$ cat config.mk
export PLATFORM = asap7
export DESIGN_NAME = dac_output_path
export DESIGN_NICKNAME = d
export VERILOG_FILES = /design/src/rtl/afg_dac_pkg.sv /design/src/rtl/sample_fifo.sv /design/src/rtl/dac_output_path.sv
export SDC_FILE = /design/constraint.sdc
export NUM_CORES = 1
export LEC_CHECK = 0
export BUFFER_PORTS_ARGS = -buffer_cell BUFx3_ASAP7_75t_R
export CAP_MARGIN = 25
export CORE_MARGIN = 1.5
export CORE_UTILIZATION = 61
export CORNER = WC
export DETAILED_ROUTE_END_ITERATION = 12
export PLACE_DENSITY = 0.86
export SKIP_LAST_GASP = 1
export SLEW_MARGIN = 20
export SYNTH_ARGS = -nofsm -noshare
export SYNTH_HDL_FRONTEND = slang
export SYNTH_HIERARCHICAL = 1
export SYNTH_MINIMUM_KEEP_SIZE = 0
export SYNTH_SLANG_ARGS = --single-unit
export TNS_END_PERCENT = 5
$ cat constraint.sdc
# times in ps, capacitances in fF
create_clock -name clk -period 880 [get_ports clk]
set_input_delay 88 -clock clk [delete_from_list [all_inputs] [get_ports clk]]
set_output_delay 88 -clock clk [all_outputs]
set_load 2 [all_outputs]
$ cat src/rtl/afg_dac_pkg.sv
// Shared constants and helpers for the DAC output path.
package afg_dac_pkg;

  localparam int DW = 12;
  localparam logic [DW-1:0] MIDSCALE = {1'b1, {(DW-1){1'b0}}};
  localparam int RATE_W = 16;

  // Occupancy counter width: one extra bit so a completely full FIFO is representable
  function automatic int level_w(input int depth);
    return $clog2(depth) + 1;
  endfunction

endpackage

$ cat src/rtl/sample_fifo.sv
// Synchronous sample FIFO with extra-MSB pointers for full/empty disambiguation.
module sample_fifo #(
  parameter int DEPTH = 8,
  parameter int DW    = 12
) (
  input  logic                     clk,
  input  logic                     reset,
  input  logic                     push,
  input  logic [DW-1:0]            push_data,
  input  logic                     pop,
  output logic [DW-1:0]            pop_data,
  output logic                     full,
  output logic                     empty,
  output logic [$clog2(DEPTH):0]   level
);

  localparam int AW = $clog2(DEPTH);

  logic [DW-1:0] mem [DEPTH];
  logic [AW:0]   wr_ptr;
  logic [AW:0]   rd_ptr;
  logic          do_push;
  logic          do_pop;

  assign do_push  = push & ~full;
  assign do_pop   = pop & ~empty;
  assign empty    = (wr_ptr == rd_ptr);
  assign full     = (wr_ptr[AW] != rd_ptr[AW]) && (wr_ptr[AW-1:0] == rd_ptr[AW-1:0]);
  assign level    = wr_ptr - rd_ptr;
  assign pop_data = mem[rd_ptr[AW-1:0]];

  // Pointer advance; the MSB toggles on each wrap so full and empty stay distinct
  always_ff @(posedge clk) begin
    if (reset) begin
      wr_ptr <= '0;
      rd_ptr <= '0;
    end else begin
      if (do_push) wr_ptr <= wr_ptr + 1'b1;
      if (do_pop)  rd_ptr <= rd_ptr + 1'b1;
    end
  end

  // Storage write; contents need no reset because the pointers gate every read
  always_ff @(posedge clk) begin
    if (do_push) mem[wr_ptr[AW-1:0]] <= push_data;
  end

endmodule

$ cat src/rtl/dac_output_path.sv
// Paces buffered samples out to the DAC pins at a programmable rate through a fixed-latency pipeline.
module dac_output_path #(
  parameter int DW          = afg_dac_pkg::DW,
  parameter int FIFO_DEPTH  = 8,
  parameter int PIPE_STAGES = 4,
  parameter bit TWOS_COMP   = 1'b0,
  parameter bit UF_MIDSCALE = 1'b0
) (
  input  logic                                        clk,
  input  logic                                        reset,
  input  logic [DW-1:0]                               din,
  input  logic                                        din_valid,
  output logic                                        din_ready,
  input  logic                                        enable,
  input  logic [afg_dac_pkg::RATE_W-1:0]              rate_div,
  input  logic                                        clear_flags,
  output logic [DW-1:0]                               dout,
  output logic                                        dac_wrt,
  output logic                                        underflow,
  output logic [afg_dac_pkg::level_w(FIFO_DEPTH)-1:0] level
);

  import afg_dac_pkg::*;

  localparam logic [DW-1:0] MID = {1'b1, {(DW-1){1'b0}}};

  logic              full;
  logic              empty;
  logic              push;
  logic              pop;
  logic              tick;
  logic [DW-1:0]     stored;
  logic [DW-1:0]     head;
  logic [DW-1:0]     last_sample;
  logic [DW-1:0]     stage1_data;
  logic [RATE_W-1:0] cnt;
  logic [DW-1:0]     pipe_data [PIPE_STAGES];
  logic [PIPE_STAGES-1:0] pipe_valid;

  // Ready comes from the registered full flag only, so a same-cycle pop never frees a slot for a push
  assign din_ready = ~full & ~reset;
  assign push      = din_valid & din_ready;
  assign stored    = TWOS_COMP ? {~din[DW-1], din[DW-2:0]} : din;
  assign tick      = enable && (cnt == rate_div);
  assign pop       = tick & ~empty;

  sample_fifo #(
    .DEPTH (FIFO_DEPTH),
    .DW    (DW)
  ) u_fifo (
    .clk       (clk),
    .reset     (reset),
    .push      (push),
    .push_data (stored),
    .pop       (pop),
    .pop_data  (head),
    .full      (full),
    .empty     (empty),
    .level     (level)
  );

  // Underflow ticks still rewrite the DAC, with either the previous sample or midscale
  always_comb begin
    stage1_data = last_sample;
    if (pop)              stage1_data = head;
    else if (UF_MIDSCALE) stage1_data = MID;
  end

  // Rate divider; a count already past rate_div simply runs on and wraps
  always_ff @(posedge clk) begin
    if (reset)       cnt <= '0;
    else if (!enable) cnt <= '0;
    else if (tick)   cnt <= '0;
    else             cnt <= cnt + 1'b1;
  end

  // Sticky underflow flag; a new underflow wins over a simultaneous clear
  always_ff @(posedge clk) begin
    if (reset)               underflow <= 1'b0;
    else if (tick && empty)  underflow <= 1'b1;
    else if (clear_flags)    underflow <= 1'b0;
  end

  // Remember the most recent popped sample for the hold-last underflow policy
  always_ff @(posedge clk) begin
    if (reset)    last_sample <= MID;
    else if (pop) last_sample <= head;
  end

  // Fixed-length shift chain so latency never depends on the sample rate
  always_ff @(posedge clk) begin
    if (reset) begin
      pipe_valid <= '0;
      for (int i = 0; i < PIPE_STAGES; i++) pipe_data[i] <= MID;
    end else begin
      pipe_valid[0] <= tick;
      pipe_data[0]  <= stage1_data;
      for (int i = 1; i < PIPE_STAGES; i++) begin
        pipe_valid[i] <= pipe_valid[i-1];
        pipe_data[i]  <= pipe_data[i-1];
      end
    end
  end

  // Output register: DAC data holds between writes, strobe marks each update
  always_ff @(posedge clk) begin
    if (reset) begin
      dout    <= MID;
      dac_wrt <= 1'b0;
    end else begin
      dac_wrt <= pipe_valid[PIPE_STAGES-1];
      if (pipe_valid[PIPE_STAGES-1]) dout <= pipe_data[PIPE_STAGES-1];
    end
  end

endmodule

==> results of run 1 <==
[cell type report]
class / instances / area, um^2 / area share (%)
clock buffer: 28 / 5.70 / 4.38
timing repair buffer: 59 / 5.22 / 4.01
tap: 104 / 3.03 / 2.33
inverter: 128 / 5.66 / 4.34
clock inverter: 4 / 0.365 / 0.280
sequential: 189 / 55.2 / 42.4
multi-input combinational: 567 / 55.1 / 42.3
[what timing repair did]
| item | 4_1_cts | 5_1_grt |
|---|---|---|
| hold buffers | 1 | 0 |
| hold endpoints to repair | 1 | 0 |
| setup buffers | 0 | 0 |
| resized for setup | 0 | 0 |
| setup endpoints to repair | 0 | 0 |
[worst paths after layout]
kind | startpoint | to | slack (ps) | cells after the start
setup reg to reg | u_fifo/wr_ptr[0] | u_fifo/mem[7][6] | 148 | 10
setup / recovery | u_fifo/wr_ptr[0] | u_fifo/mem[7][6] | 148 | 10
hold / removal | reset | pipe_data[3][10] | 11 | 2
hold reg to reg | pipe_data[1][11] | pipe_data[2][11] | 61 | 1
[metal layers]
layer	GRT usage [%]	up-vias
M1	-	3156
M2	19.6	4045
M3	17.6	427
M4	2.05	53
M5	2.36	0
M6	0	0
M7	0	-
[power groups by stage]
stage	sequential [mW]	combinational [mW]	clock [mW]
after floorplan	0.229	0.0355	0
after global placement	0.230	0.0414	0
after detailed placement	0.230	0.0420	0
after CTS	0.223	0.0423	0.179
after global routing	0.224	0.0448	0.184
final	0.223	0.0425	0.179
[cell usage after synthesis, types with 4 or more instances]
library cell,number,area share [%]
OR3x1,48,3.4
OAI21x1,6,0.57
AND4x1,8,0.67
BUFx2,62,3.7
XNOR2x2,12,1.6
DFFHQNx1,189,45
NOR2x1,59,4.2
AO21x1,115,8.2
AND3x1,85,6.1
NAND2x2,5,0.59
AND3x2,6,0.50
BUFx6f,4,0.48
OR4x1,11,0.92
BUFx3,6,0.43
XOR2x2,6,0.79
OA211x2,50,4.8
INVx1,126,4.5
NAND2x1,66,4.7
AND2x2,17,1.2
OA21x2,52,4.3
BUFx12f,4,0.86
[stage by stage]
step	cells	hold WS, ps	power [mW]	worst slack (ps)	utilization [%]
finish	1079	11.2	0.445	148	65.6
floorplan	960	67.4	0.265	208	-
CTS	1079	8.28	0.444	154	65.6
detailed placement	1046	67.8	0.272	162	62.5
global placement	1044	68.3	0.272	176	62.3
global route	1079	5.36	0.453	116	65.6
[sequential cells by signal, summed over array words and instances, names as in the netlist, named ones only]
signal / count
pipe_valid: 4
underflow: 1
pipe_data: 48
dout: 12
dac_wrt: 1
cnt: 16
u_fifo/wr_ptr: 4
u_fifo/mem: 96
u_fifo/rd_ptr: 4
[cells by family (layout without fill, tap and decap cells)]
| group | Yosys count | count (layout) |
|---|---|---|
| AND/OR/NAND/NOR | 316 | 316 |
| XOR/XNOR | 21 | 21 |
| AO/OA/AOI/OAI | 229 | 229 |
| flip-flops | 189 | 189 |
| adder cells (fa/ha/maj) | 1 | 1 |
| buffers and inverters | 204 | 219 |
[worst max-delay path: stages (launching register included)]
cell and delay [ps]:
DFFHQNx1 132, XNOR2x1 60, INVx2 20, OR4x1 71, INVx4 54, NOR2x1 34, AND2x2 52, INVx1 29
OR4x1 100, NOR2x1 105, OA21x2 61
==> run_results.csv, run 1 <==
group,metric,value,unit
status,status,"complete, no violations",
synth,synth_xor_area_share,2.78,%
synth,ys_types,36,
clock_network,insertion_delay,125,ps
route,wl_m3,1040,um
synth,syn_inst,960,
final_layout,num_antenna_cells,0,
job,max_cap_violations,0,
power_and_ir_drop,p_int,0.348,mW
worst_setup_path,critPathKind,"register to register",
route,first_pass_iters,4,
floorplanning,core_area,199,um^2
synth,synthFlopType,"DFFHQNx1",
synth,synthSimpleGateAreaFrac,23.4,%
floorplanning,io_pins,52,
global_route,grt_pass1_vias,7232,
floorplanning,start_util,61.7,%
min_path,worstHoldPathType,"primary input to register",
synth,synth_fa_ha_area_share,0.167,%
clock_network,numCtsBuffers,17,
timing,rsz0062_at_grt,"false",
global_route,track_usage,8.58,%
power_and_ir_drop,p_switching,0.0947,mW
power_and_ir_drop,sw_frac_of_total,21.3,%
worst_setup_path,crit_path_end_kind,"register",
final_layout,mostFrequentLayoutCells,"DFFHQNx1, INVx1, AO21x1",
final_layout,layout.cells.most_common,"DFFHQNx1",
place,hpwl,1410,um
worst_setup_path,startpoint_type,"register",
power_and_ir_drop,power.density,3410,nW/um^2
final_layout,final_nets,996,
route,wl_m2,783,um
synth,async_reset_ff_share,0,%
power_and_ir_drop,p_leak,1710,nW
floorplanning,die_x,17.2,um
synth,seq_area_frac_synth,45.0,%
place,io_buffers,51,
route,m4_length,194,um
route,avgRoutedWirePerCell,1.92,um
timing,setup_violations,0,
synth,syn_area_per_cell,0.128,um^2
timing,fin_crit_sh,83.2,%
route,vias_per_cell,7.12,
floorplanning,std_cell_rows,52,
clock_network,clockBufferDepth,2,
global_route,grt_max_degree,82,
timing,relSlewSlack,26.4,%
timing,hold_viol_final,0,
place,place_congestion,0.558,
synth,synth_comb_area_leader,"simple AND/OR/NAND/NOR gates",
power_and_ir_drop,combPwrFrac,9.6,%
synth,ys_ff_latch,189,
floorplanning,die_y,17.2,um
floorplanning,die_area,295,um^2
final_layout,layout-area-overhead-vs-synth,6.27,%
timing,final_max_slew_viol_count,0,
route,via_count,7681,
power_and_ir_drop,ir_drop,1.32,mV
power_and_ir_drop,seqPwrFrac,50.2,%
place,post_dp_cell_area,124,um^2
route,top_layer,"M5",
final_layout,final_cell_area,130,um^2
worst_setup_path,crit_fanout,31,
route,drc,0,
synth,yosys_warnings,33,
timing,max_freq,1.37,GHz
clock_network,cts_tree,"done",
route,drt_iter0_markers,299,
global_route,grt_pass1_wl,3400,um
timing,tns,0,ps
clock_network,cts.sinks,189,
timing,fin_skew,9.18,ps
power_and_ir_drop,clockPowerShare,40.2,%
final_layout,drive_gt1_share,25.9,%
clock_network,clk_pin_slew,25,ps
final_layout,fill_cells,957,
route,ant_nets,0,
clock_network,htreeDepth,4,
synth,synth_compound_area_share,18.6,%
global_route,overflow,0,
worst_setup_path,cp_data_required_time,995,ps
timing,finalCriticalPeriod,732,ps
worst_setup_path,worst_ep_arrival_time,847,ps
route,routed_wirelength,2070,um
synth,syn_nets,994,
clock_network,cts_root_buf,"BUFx4",
synth,synthesis.area,123,um^2
timing,tightest_slew,236,ps
Note: power is estimated with default switching activity, not from simulation.
==> run 2, diff against run 1 <==
clock period = 750 ps   (was 880 ps; I/O delays follow)
==> run_results.csv, run 2 (synthesis gave the netlist of run 1 again) <==
group,metric,value,unit
status,status,"complete, no violations",
route,routed_wirelength,2130,um
floorplanning,io_pins,52,
clock_network,post-cts-setup-buffers,0,
timing,tightest_slew,215,ps
timing,setup_violations,0,
worst_setup_path,crit_fanout,13,
place,place_congestion,0.546,
worst_setup_path,worst_ep_arrival_time,774,ps
power_and_ir_drop,ir_drop,2.01,mV
timing,fin_skew,9.74,ps
job,max_cap_violations,0,
clock_network,clockBufferDepth,2,
power_and_ir_drop,p_total,0.521,mW
clock_network,cts.sinks,189,
floorplanning,start_util,61.7,%
route,first_pass_iters,4,
timing,fin_crit_sh,87.7,%
global_route,grt_max_degree,82,
worst_setup_path,cp_data_required_time,866,ps
power_and_ir_drop,p_leak,1720,nW
route,drt_iter0_markers,224,
final_layout,fill_cells,938,
global_route,grt_pass1_vias,7057,
clock_network,numCtsBuffers,17,
floorplanning,std_cell_rows,52,
route,avgRoutedWirePerCell,1.96,um
worst_setup_path,crit_path_end_kind,"register",
timing,final_max_slew_viol_count,0,
worst_setup_path,critPathKind,"register to register",
global_route,grt_pass1_wl,3410,um
floorplanning,die_x,17.2,um
timing,rsz0062_at_grt,"false",
floorplanning,die_area,295,um^2
place,hpwl,1430,um
timing,tns,0,ps
final_layout,layout-area-overhead-vs-synth,6.91,%
worst_setup_path,regToRegSetupSlack,93,ps
clock_network,htreeDepth,4,
timing,max_freq,1.52,GHz
clock_network,cts_tree,"done",
route,vias_per_cell,7.29,
final_layout,final_nets,1000,
worst_setup_path,worst-r2r-cell-count,10,
floorplanning,core_area,199,um^2
final_layout,largest_reg_flops,96,
timing,hold_viol_final,0,
global_route,track_usage,8.72,%
global_route,overflow,0,
timing,finalCriticalPeriod,657,ps
route,ant_nets,0,
clock_network,cts_root_buf,"BUFx4",
worst_setup_path,startpoint_type,"register",
route,drc,0,
power_and_ir_drop,power.density,3980,nW/um^2
final_layout,layout.cells.most_common,"DFFHQNx1",
min_path,worstHoldPathType,"primary input to register",
floorplanning,die_y,17.2,um
route,via_count,7892,
timing,relSlewSlack,32.9,%
final_layout,drive_gt1_share,26.3,%
final_layout,num_antenna_cells,0,
final_layout,mostFrequentLayoutCells,"DFFHQNx1, INVx1, AO21x1",
clock_network,cts_resized,0,
clock_network,clk_pin_slew,26,ps
clock_network,insertion_delay,127,ps
place,io_buffers,51,
min_path,min_delay_path_depth,4,
==> run 2: worst max-delay path, stage by stage, from the launching register on <==
cell and delay, ps:
DFFHQNx1 129, XNOR2x1 58, INVx2 21, OR4x1 69, INVx4 17, NOR2x1 18
AND2x2 53, INVx1 28, OR4x1 86, NOR2x1 101, OA21x2 63
==> run 2: where the power goes <==
group	total, mW	internal (mW)	switching, mW
sequential	0.262	0.255	0.00634
clock	0.209	0.121	0.0875
combinational	0.0506	0.0275	0.0220
total	0.521	0.404	0.116
==> run 2: final timing paths <==
path,to,from
hold reg to reg,pipe_data[2][11],pipe_data[1][11]
setup reg to reg,u_fifo/mem[3][8],u_fifo/wr_ptr[0]
hold / removal,underflow,clear_flags
setup / recovery,u_fifo/mem[3][8],u_fifo/wr_ptr[0]
==> run 2: cell type report <==
type / count / area, um^2 / area share [%]
flip-flops and latches: 189 / 55.2 / 42.1
multi-input cells: 567 / 55.1 / 42.1
inverters: 128 / 5.66 / 4.32
repair buffers: 63 / 5.61 / 4.28
clock buffers: 26 / 5.38 / 4.11
well taps: 104 / 3.03 / 2.31
clock inverters: 6 / 1.08 / 0.824
==> run 2: stage by stage <==
step | instance area (um^2) | setup WS [ps] | hold slack (ps) | utilization [%] | std cells
4_1_cts | 131 | 99.1 | 2.85 | 66.0 | 1083
3_3_place_gp | 124 | 116 | 67.7 | 62.5 | 1048
2_1_floorplan | 123 | 77.8 | 67.4 | - | 960
6_report | 131 | 92.6 | 5.69 | 66.0 | 1083
5_1_grt | 131 | 64.2 | 1.33 | 66.0 | 1083
3_5_place_dp | 124 | 105 | 68.5 | 62.7 | 1050
==> run 2: timing repair <==
item                                    CTS  global route
endpoints found under the setup margin    0             0
hold buffers                              1             0
endpoints found under the hold margin     1             0
==> run 2: routing by layer <==
| layer | wire length, um | share of wire [%] | global-route usage [%] | vias to the layer above |
|---|---|---|---|---|
| M7 | 0 | 0 | 0 | - |
| M4 | 209 | 9.8 | 2.34 | 55 |
| M1 | - | - | - | 3166 |
| M5 | 74 | 3.5 | 2.78 | 0 |
| M3 | 1010 | 47 | 16.8 | 502 |
| M2 | 836 | 39 | 20.6 | 4169 |
| M6 | 0 | 0 | 0 | 0 |
==> run 3, diff against run 2 <==
ABC_AREA = 1   (was unset)
CORE_UTILIZATION = 62   (was 61)
==> run_results.csv, run 3 <==
group,metric,value,unit
clock_network,insertion_delay,127,ps
clock_network,post-cts-setup-buffers,0,
timing,hold_viol_final,0,
floorplanning,die_area,346,um^2
route,vias_per_cell,6.97,
synth,synth_commonest_cells,"DFFHQNx1, INVx1, NOR2x1",
synth,ys_ff_latch,189,
synth,synth_top_area_share,36.5,%
floorplanning,io_pins,52,
place,hpwl,1690,um
clock_network,htreeDepth,4,
route,via_count,8942,
worst_setup_path,worst_ep_arrival_time,728,ps
final_layout,drive_gt1_share,18.6,%
floorplanning,start_util,63.0,%
floorplanning,std_cell_rows,57,
synth,synthFlopType,"DFFHQNx1",
route,routed_wirelength,2420,um
timing,fin_skew,9.57,ps
power_and_ir_drop,p_total,0.577,mW
clock_network,numCtsBuffers,17,
status,status,"complete, no violations",
floorplanning,die_x,18.6,um
clock_network,hold_buffers,10,
route,avgRoutedWirePerCell,1.89,um
floorplanning,core_area,239,um^2
final_layout,layout-area-overhead-vs-synth,6.09,%
clock_network,cts_root_buf,"BUFx4",
timing,finalCriticalPeriod,627,ps
route,drc,0,
clock_network,clk_pin_slew,27,ps
final_layout,mostFrequentLayoutCells,"DFFHQNx1, INVx1, NOR2x1",
clock_network,cts_tree,"done",
power_and_ir_drop,seqPwrFrac,47.4,%
timing,tns,0,ps
route,ant_nets,0,
timing,tightest_slew,249,ps
synth,yosys_warnings,33,
route,drt_iter0_markers,141,
power_and_ir_drop,ir_drop,2.04,mV
timing,max_freq,1.60,GHz
synth,synthesis.area,151,um^2
power_and_ir_drop,p_leak,1810,nW
min_path,worstHoldPathType,"primary input to register",
synth,synth_top_cell_by_area,"DFFHQNx1",
timing,fin_ws,123,ps
timing,rsz0062_at_grt,"false",
power_and_ir_drop,sw_frac_of_total,27.1,%
worst_setup_path,startpoint_type,"register",
clock_network,clockBufferDepth,2,
worst_setup_path,cp_data_required_time,851,ps
synth,yosysMostFrequentCell,"DFFHQNx1",
final_layout,num_antenna_cells,0,
timing,final_max_slew_viol_count,0,
floorplanning,die_y,18.6,um
synth,synth.area.top_cells,"DFFHQNx1, NAND3x1, OAI21x1",
final_layout,multiInputGateArea,80.5,um^2
final_layout,ff_latch_area,55.1,um^2
global_route,overflow,0,
synth,syn_inst,1147,
synth,seq_area_frac_synth,36.5,%
final_layout,fill_cells,1138,
place,io_buffers,51,
clock_network,cts_resized,0,
timing,relSlewSlack,22.3,%
place,place_congestion,0.569,
worst_setup_path,critPathKind,"register to register",
power_and_ir_drop,p_switching,0.156,mW
worst_setup_path,crit_fanout,42,
power_and_ir_drop,combPwrFrac,15.8,%
power_and_ir_drop,p_int,0.419,mW
worst_setup_path,crit_path_end_kind,"register",
global_route,grt_max_degree,75,
global_route,track_usage,8.66,%
global_route,grt_pass1_vias,8383,
final_layout,layout.cells.most_common,"DFFHQNx1",
power_and_ir_drop,clockPowerShare,36.8,%
timing,setup_violations,0,
synth,syn_nets,1181,
place,pre_cts_ws,139,ps
final_layout,final_nets,1191,
clock_network,cts.sinks,189,
synth,ys_types,36,
final_layout,largest_reg_flops,96,
route,first_pass_iters,3,
global_route,grt_pass1_wl,4000,um
power_and_ir_drop,power.density,3610,nW/um^2
job,max_cap_violations,0,
timing,fin_crit_sh,83.6,%
synth,async_reset_ff_share,0,%
synth,syn_area_per_cell,0.131,um^2
==> run 3: per-layer routing <==
layer | vias up | track usage (%) | wire [um]
M1 | 3651 | - | -
M2 | 4912 | 21.0 | 983
M3 | 344 | 17.5 | 1210
M4 | 35 | 1.83 | 191
M5 | 0 | 1.66 | 41
M6 | 0 | 0 | 0
M7 | - | 0 | 0
==> run 3: path summary, 6_finish.rpt <==
path                                    endpoint             start  slack, ps  cells past startpoint
worst min-delay path                   underflow       clear_flags          9                      4
worst max-delay path            u_fifo/mem[2][9]  u_fifo/wr_ptr[0]        123                     10
worst min register to register   pipe_data[3][2]   pipe_data[2][2]         65                      1
worst max register to register  u_fifo/mem[2][9]  u_fifo/wr_ptr[0]        123                     10
==> run 3: stage by stage <==
step | utilization [%] | cell area (um^2) | cells | hold slack (ps)
floorplan | - | 151 | 1147 | 67.4
global placement | 63.3 | 151 | 1235 | 67.6
detailed placement | 63.3 | 151 | 1235 | 67.8
CTS | 66.5 | 159 | 1276 | 0.205
global route | 66.8 | 160 | 1283 | 5.64
finish | 66.8 | 160 | 1283 | 9.39
==> run 3: layout make-up <==
cell class	count	area share (%)
clock buffers	23	3.20
clock inverters	8	1.22
inverters	149	4.10
multi-input cells	715	50.3
flip-flops and latches	189	34.5
well taps	114	2.08
repair buffers	85	4.60
==> run 3: critical path, stage by stage (launching register included) <==
cell and delay [ps]:
DFFHQNx1 131, XNOR2x2 81, NAND2x2 36, NOR2x1 27, NOR2x1 21, AND2x2 41
INVx1 22, AOI21x1 42, BUFx5 103, NAND3x1 36, NAND2x1 25
==> run 3: power groups by stage <==
stage | clock network, mW | logic [mW] | registers, mW
floorplan | 0 | 0.0825 | 0.280
detailed placement | 0 | 0.0885 | 0.282
CTS | 0.213 | 0.0899 | 0.274
global route | 0.221 | 0.0952 | 0.275
global placement | 0 | 0.0875 | 0.282
finish | 0.212 | 0.0909 | 0.274
==> run 3: logic make-up (layout without fill, tap and decap cells) <==
group,after synthesis,after routing,share of synthesized area [%]
compound gates,289,289,20.8
xor+xnor,31,31,3.32
simple gates,393,393,29.1
buf+inv,243,265,10.1
flops,189,189,36.5
fa+ha+maj,2,2,0.222
